`config.mk`:
```
export PLATFORM = ihp-sg13g2
export DESIGN_NAME = alineador_simbolos
export DESIGN_NICKNAME = d
export VERILOG_FILES = /design/src/rtl/alineador_simbolos.sv
export SDC_FILE = /design/constraint.sdc
export NUM_CORES = 1
export LEC_CHECK = 0
export ABC_CLOCK_PERIOD_IN_PS = 1150
export BUFFER_PORTS_ARGS = -buffer_cell sg13g2_buf_2
export CAP_MARGIN = 20
export CORE_MARGIN = 20
export CORE_UTILIZATION = 47
export DETAILED_ROUTE_END_ITERATION = 10
export HOLD_SLACK_MARGIN = 0.08
export PLACE_DENSITY = 0.71
export RECOVER_POWER = 50
export SYNTH_ARGS = -nofsm -noshare
export SYNTH_HDL_FRONTEND = slang
export SYNTH_SLANG_ARGS = --single-unit
```
`constraint.sdc`:
```
create_clock -name clkRx -period 1.15 [get_ports clkRx]
set_input_delay 0.115 -clock clkRx [delete_from_list [all_inputs] [get_ports clkRx]]
set_output_delay 0.115 -clock clkRx [all_outputs]
set_load 0.03 [all_outputs]
```
`src/rtl/alineador_simbolos.sv`:
```
// Comma alignment for the serial 8b10b receive path: frames the bit stream into
// 10-bit symbols on K28.5 commas, keeps symbol lock and drops it after repeated
// off-phase commas.
module alineador_simbolos #(
    parameter int unsigned LOCK_COMMAS = 2,
    parameter int unsigned ERR_LIMIT   = 4
) (
    input  logic       clkRx,
    input  logic       rst,
    input  logic       enb,
    input  logic       serialIn,
    output logic [9:0] symbol,
    output logic       symValid,
    output logic       commaDet,
    output logic       locked,
    output logic       alignErr
);

    typedef enum logic [1:0] {StHunt, StCheck, StLocked} state_t;

    state_t     state_q, state_d;
    logic [9:0] w_q;
    logic [3:0] ph_q, ph_d;
    logic [3:0] c_cnt_q, c_cnt_d;
    logic [3:0] e_cnt_q, e_cnt_d;

    logic       hit, bnd;
    logic [3:0] ph_inc;
    logic [4:0] c_next, e_next;
    logic       emit, err;

    logic [9:0] symbol_q;
    logic       sym_valid_q, comma_det_q, locked_q, align_err_q;

    // Window holds the last ten bits, oldest in bit 0 so a framed symbol reads a..j.
    assign hit    = (w_q == 10'h17C) || (w_q == 10'h283);
    assign bnd    = (ph_q == 4'd0);
    assign ph_inc = (ph_q == 4'd9) ? 4'd0 : ph_q + 4'd1;
    assign c_next = {1'b0, c_cnt_q} + 5'd1;
    assign e_next = {1'b0, e_cnt_q} + 5'd1;

    // State, phase, window and counter registers.
    always_ff @(posedge clkRx) begin
        if (rst) begin
            state_q <= StHunt;
            w_q     <= '0;
            ph_q    <= '0;
            c_cnt_q <= '0;
            e_cnt_q <= '0;
        end else if (enb) begin
            state_q <= state_d;
            w_q     <= {serialIn, w_q[9:1]};
            ph_q    <= ph_d;
            c_cnt_q <= c_cnt_d;
            e_cnt_q <= e_cnt_d;
        end
    end

    // Next-state: lock acquisition, re-alignment and loss of lock.
    always_comb begin
        state_d = state_q;
        ph_d    = ph_inc;
        c_cnt_d = c_cnt_q;
        e_cnt_d = e_cnt_q;
        unique case (state_q)
            StHunt: begin
                if (hit) begin
                    // A comma defines the boundary: this cycle acts as phase 0.
                    ph_d    = 4'd1;
                    c_cnt_d = 4'd1;
                    state_d = (LOCK_COMMAS <= 1) ? StLocked : StCheck;
                end
            end
            StCheck: begin
                if (bnd) begin
                    if (hit) begin
                        c_cnt_d = (c_cnt_q == 4'hF) ? c_cnt_q : c_next[3:0];
                        if (c_next >= 5'(LOCK_COMMAS)) begin
                            state_d = StLocked;
                        end
                    end
                end else if (hit) begin
                    ph_d    = 4'd1;
                    c_cnt_d = 4'd1;
                end
            end
            StLocked: begin
                if (bnd) begin
                    if (hit) begin
                        e_cnt_d = '0;
                    end
                end else if (hit) begin
                    e_cnt_d = (e_cnt_q == 4'hF) ? e_cnt_q : e_next[3:0];
                    if (e_next >= 5'(ERR_LIMIT)) begin
                        state_d = StHunt;
                        e_cnt_d = '0;
                        c_cnt_d = '0;
                    end
                end
            end
            default: state_d = StHunt;
        endcase
    end

    // Output decode: which cycles emit a symbol and which flag an alignment error.
    always_comb begin
        emit = 1'b0;
        err  = 1'b0;
        unique case (state_q)
            StHunt:   emit = hit;
            StCheck:  emit = bnd | hit;
            StLocked: begin
                emit = bnd;
                err  = hit & ~bnd;
            end
            default:  emit = 1'b0;
        endcase
    end

    // Registered outputs; strobes are cleared on disabled cycles.
    always_ff @(posedge clkRx) begin
        if (rst) begin
            symbol_q    <= '0;
            sym_valid_q <= 1'b0;
            comma_det_q <= 1'b0;
            locked_q    <= 1'b0;
            align_err_q <= 1'b0;
        end else if (enb) begin
            if (emit) begin
                symbol_q <= w_q;
            end
            sym_valid_q <= emit;
            comma_det_q <= emit & hit;
            locked_q    <= (state_q == StLocked);
            align_err_q <= err;
        end else begin
            sym_valid_q <= 1'b0;
            comma_det_q <= 1'b0;
            align_err_q <= 1'b0;
        end
    end

    assign symbol   = symbol_q;
    assign symValid = sym_valid_q;
    assign commaDet = comma_det_q;
    assign locked   = locked_q;
    assign alignErr = align_err_q;

endmodule

```
* After elaboration in Yosys (flattened, before gate mapping)
Index checks and enable logic that the tools add are counted.
** Storage, ports and cells
- Memories kept :: 0
- Word-level logic and storage cells :: 74
- Bits in registers :: 38
- Memory bits (read-only) :: 0
- Input port bits :: 4
- Latch bits :: 0
- RAM bits :: 0
** Operators by class
- $add $sub $neg :: 3
- Bitwise logic cells :: 6
- Reductions and logical operators :: 10
- Div/mod/pow operators :: 0
- Order comparisons :: 2
- Multiply operators :: 0
- Eq/ne operators :: 17
- Muxes and demuxes :: 26
- Shift operators :: 0
** Operators by type and width (number)
- $mux 4 :: 15
- $mux 2 :: 7
- $ne 2x2->1 const B :: 7
- $eq 4x4->1 const B :: 3
- $pmux 4 s3 :: 1
- $add 4x1->5 const B :: 2
- $eq 10x10->1 const B :: 1
- $eq 10x9->1 const B :: 1
- $pmux 4 s2 :: 1
- $reduce_and 8->1 :: 1
- $reduce_and 7->1 :: 1
- $ne 3x3->1 const B :: 2
- $pmux 2 s3 :: 1
- $ge 5x2->1 const B :: 1
- $ge 5x3->1 const B :: 1
- $add 4x1->4 const B :: 1
- $logic_not 4->1 :: 1
- $reduce_and 4->1 :: 1
- $ne 3x2->1 const B :: 1
- $not 1->1 :: 3
- $pmux 1 s3 :: 1
- $reduce_bool 3->1 :: 1
- $reduce_or 3->1 :: 1
- $and 1x1->1 :: 2
- 7 further kinds :: 7

* Depth between registers and ports, before layout
- Depth after elaboration :: 6
- Depth in mapped cells :: 8
- Depth with buffers taken out :: 6

* Worst setup path after synthesis
No wires, ideal clock.
- Path kind :: register to register
- Start point :: register ph_q[1]
- End point :: register c_cnt_q[2]
- Path buffers :: 0
- Path slack :: -0.044 ns
- Stages on the path, launching flop included :: 7
- Setup time :: 0.124 ns
- Required time :: 1.026 ns
- Data arrival time :: 1.069 ns
- Path through :: dfrbpq_1 > nor4_2 > nand2_2 > nor2_2 > nand4_1 > mux2_1 > a21oi_2
** Between the ends
- Word-level cells in the longest chain between the ends :: 3
- Elaborated cells between the ends (all ways) :: 7
** RTL lines
- from (decl) :: RTL line 23 : logic [3:0] ph_q, ph_d;
- from (signal assigned) :: RTL line 53 : ph_q <= ph_d;
- $logic_not 4->1 * :: RTL line 37 : assign bnd = (ph_q == 4'd0);
- $ne 3x3->1 (no line), or another cell as far along
- $reduce_and 7->1 (no line) or $pmux 4 s3 (tied branches)
- to (signal assigned) :: RTL line 54 : c_cnt_q <= c_cnt_d;
- to (decl) :: RTL line 24 : logic [3:0] c_cnt_q, c_cnt_d;
Mark *: on every way between the ends. The rest lies on a longest branch, timed or not.
A chain may end at the register's enable or synchronous reset.

* Worst setup path after layout
- Start point :: register w_q[7]
- End point :: register c_cnt_q[2]
** Between the ends
- Word-level cells in the longest chain between the ends :: 5
- Elaborated cells between the ends (all ways) :: 9
** RTL lines
- from (decl) :: RTL line 22 : logic [9:0] w_q;
- from (signal assigned) :: RTL line 52 : w_q <= {serialIn, w_q[9:1]};
- $eq 10x9->1 or $eq 10x10->1 (tied branches) :: RTL line 36 : assign hit = (w_q == 10'h17C) || (w_q == 10'h283);
- $logic_or 1x1->1 * :: RTL line 36
- $mux 4 (2 in a row)
- $pmux 4 s3
Marks and branches as above.

==> impl_metrics.csv <==
group,metric,value,unit
run_status,run_status,"finished with violations",
run_status,violations,"setup timing",
setup_path,cp_cell_sequence,"nand2b_1 -> nor4_2 -> a22oi_1 -> buf_4 -> buf_2 -> nor2_2 -> mux2_1 -> a21oi_2",
routing,num_vias,1578,
setup_path,cpMaxStageDelayCell,"dfrbpq_2",
clock_tree,worstSkewPairLatency,0.22,ns
place,placedCellCount,287,
synthesis,post_synth.cell_area_avg,16.9,um2
timing,maximum_operating_frequency,0.850,GHz
setup_path,worst_r2r_startpoint,"w_q[7]",
floorplan,start_util,50.5,%
clock_tree,clkTransAtPathRegs,0.05,ns
place,gp_congestion,0.496,
flow_run,timing.max_cap.violations,0,
hold_path,worst_hold_path_type,"primary input to flop",
setup_path,timing.critical_path.fanout_max,7,
timing,fin_crit_sh,102,%
timing,tns,-0.0749,ns
clock_tree,clk_path_buf_depth,2,
clock_tree,cts.htree.levels,3,
floorplan,dieArea,15500,um2
setup_path,worstRegToRegCells,8,
timing,final-setup-viol-count,4,
hold_path,cell_depth_of_the_worst_hold_path,3,
timing,slew_viol_final,0,
synthesis,synth.cell_area,3370,um2
setup_path,regToRegEndpoint,"c_cnt_q[2]",
timing,max_slew_margin,92.0,%
timing,period_needed,1.18,ns
timing,worstMarginPinSlew,0.200,ns
synthesis,synth_largest_area_cell,"dfrbpq_1",
finish,antenna_cells,0,
setup_path,reg2reg_slack,-0.03,ns
global_route,number_of_antenna_violations_at_the_first_check_in_global_routing,0,
setup_path,worst_ep_arrival_time,1.28,ns
setup_path,cp_top_family,"simple AND/OR/NAND/NOR gates",
place,pre_cts_ws,-0.0262,ns
setup_path,worst_setup_path_startpoint,"w_q[7]",
clock_tree,clockRootBuffer,"buf_4",
floorplan,core.rowCount,21,
place,port_buffers,17,
floorplan,die_width,125,um
routing,drt.antenna.violating_nets,0,
routing,drt_first_iter_violations,66,
synthesis,synthDistinctLibCells,33,
pwr,pwr_per_cell_area,557,nW/um2
synthesis,seq_area_frac_synth,52.4,%
global_route,via_count_of_the_first_global_routing_pass,1630,
finish,area_growth,29.9,%
routing,drcViolationCount,0,
global_route,grt_max_degree,9,
clock_tree,clkSinkCount,36,
timing,final.hold.worst_slack,0.163,ns
clock_tree,tritoncts.num_buffers,9,
setup_path,worst-setup-path-type,"flop to flop",
synthesis,ys_top_cells_by_area,"dfrbpq_1 52%, mux2_1 6.5%, a21oi_1 5.4%",
clock_tree,clock_tree_from_tritoncts,"done",
floorplan,floorplan.tapcells,0,
timing,rsz0062_at_grt,"true",
pwr,peakVddDrop,4.26,mV
place,detailed_place_hpwl,4200,um
hold_path,hold-path-endpoint,"w_q[1]",
setup_path,critical_path.max_stage_delay,0.19,ns
timing,clock_skew,0.00694,ns
global_route,globalRouteTotalUtil,5.17,%
floorplan,ioPinCount,18,
synthesis,ys.warnings.count,1,
synthesis,synthDominantCellAreaShare,52.4,%
finish,final_nets,308,
floorplan,core_area,6670,um2
hold_path,hold_path_startpoint,"enb",
routing,routed_via_density,5.11,
finish,final_cell_count_no_fill,309,
pwr,static-leakage-power,0.161,uW
setup_path,worst-path-buf-inv,2,
setup_path,worst_ep_required_time,1.25,ns
synthesis,synthCells,199,
floorplan,chipHeight,125,um
routing,routed_length_per_instance,18.0,um
setup_path,cp-end-kind,"flop",
global_route,globalRouteOverflowTotal,0,
setup_path,critical_path.startpoint_type,"flop",
finish,layout-drive-gt1-share,15.9,%
global_route,grt_pass1_wl,9150,um
timing,timing_hold_violations_final,0,
routing,detail_route.wirelength,5570,um
timing,finalWorstSetupSlack,-0.0271,ns
timing,pins_over_their_fanout_limit,0,
synthesis,ys_ff_latch,36,
routing,detailedRoute.firstPassIterationCount,4,
per-layer routing:
| metal | wire, um | GRT usage [%] | up-vias |
|---|---|---|---|
| Metal5 | 0 | 0 | - |
| Metal4 | 57 | 0 | 0 |
| Metal3 | 2570 | 8.74 | 14 |
| Metal2 | 2940 | 12.4 | 671 |
| Metal1 | - | - | 893 |
synth_stat cells (all sizes together):
library cell	instances
nor2b	2
nand2b	15
a22oi	1
a21oi	21
buf	10
nand3	11
dfrbpq	36
mux2	14
tiehi	1
and4	2
and3	1
or2	2
nor3	7
and2	10
or4	1
nand2	19
o21ai	14
xnor2	1
nand4	1
xor2	1
a21o	2
nor2	12
nor4	6
inv	7
nand3b	2
logic make-up after synthesis:
| logic type | count (synthesis) | share of synthesized area (%) |
|---|---|---|
| simple gates | 91 | 24.6 |
| xor+xnor | 2 | 0.863 |
| flops | 36 | 52.4 |
| compound gates | 38 | 10.7 |
| buf+inv | 17 | 3.56 |
| other cells | 1 | 0.216 |
| mux | 14 | 7.66 |
placed cells by master (no fill, tap or decap), types with 2 or more instances in the layout:
cell type / n
nor2_1: 9
nand3_1: 11
nand3b_1: 2
buf_2: 13
nand2b_1: 15
buf_1: 54
buf_4: 11
nand2_1: 17
nor3_1: 7
nor2_2: 3
and2_1: 10
dfrbpq_1: 31
inv_1: 11
o21ai_1: 14
and4_1: 2
dfrbpq_2: 5
mux2_2: 2
nor4_2: 5
nand2_2: 2
a21o_1: 2
mux2_1: 12
a21oi_2: 4
nor2b_1: 2
a21oi_1: 17
tiehi: 36
buf_8: 2
power by group:
group | switching, uW | internal, uW
Clock | 309 | 326
Combinational | 60.7 | 33.4
Sequential | 3.98 | 1700
through the flow:
stage	utilization, %	cell area (um2)	total power, uW
after floorplan	-	3620	1780
after global placement	61.0	4070	1810
after detailed placement	61.0	4070	1810
after CTS	64.5	4300	2450
after global routing	65.6	4370	2510
final	65.6	4370	2440
worst max path at each step:
stage	end	cells past startpoint	slack, ns
after floorplan	c_cnt_q[1]	6	-0.01
after global placement	c_cnt_q[2]	7	-0.001
after detailed placement	c_cnt_q[3]	8	-0.03
after CTS	c_cnt_q[3]	8	0.009
after global routing	c_cnt_q[2]	8	-0.09
final	c_cnt_q[2]	8	-0.03
repair_timing:
action                     in CTS  in global routing
setup buffers                   0                  5
hold buffers                    1                  0
gates resized for setup         5                 14
setup endpoints to repair      14                 20
hold endpoints to repair        1                  0
pin swaps                       2                 11
worst reg2reg max path, stage by stage, from the launching register on:
cell and delay [ns]:
dfrbpq_2 0.19, nand2b_1 0.09, nor4_2 0.14, a22oi_1 0.12, buf_4 0.11, buf_2 0.08
nor2_2 0.09, mux2_1 0.19, a21oi_2 0.05
area by class of cell:
cell class / instances / area, um2
repair buffers: 69 / 581
flip-flops and latches: 36 / 1770
multi-input cells: 145 / 1550
tie cells: 36 / 261
fillers: 349 / 2300
clock inverters: 4 / 21.8
clock buffers: 12 / 152
inverters: 7 / 38.1
state kept, by name (all words and copies together) (netlist names):
name      count
ph_q          4
alignErr      1
c_cnt_q       4
state_q       2
e_cnt_q       2
symValid      1
commaDet      1
locked        1
w_q          10
symbol       10
Power figures use the tool's default switching activity.
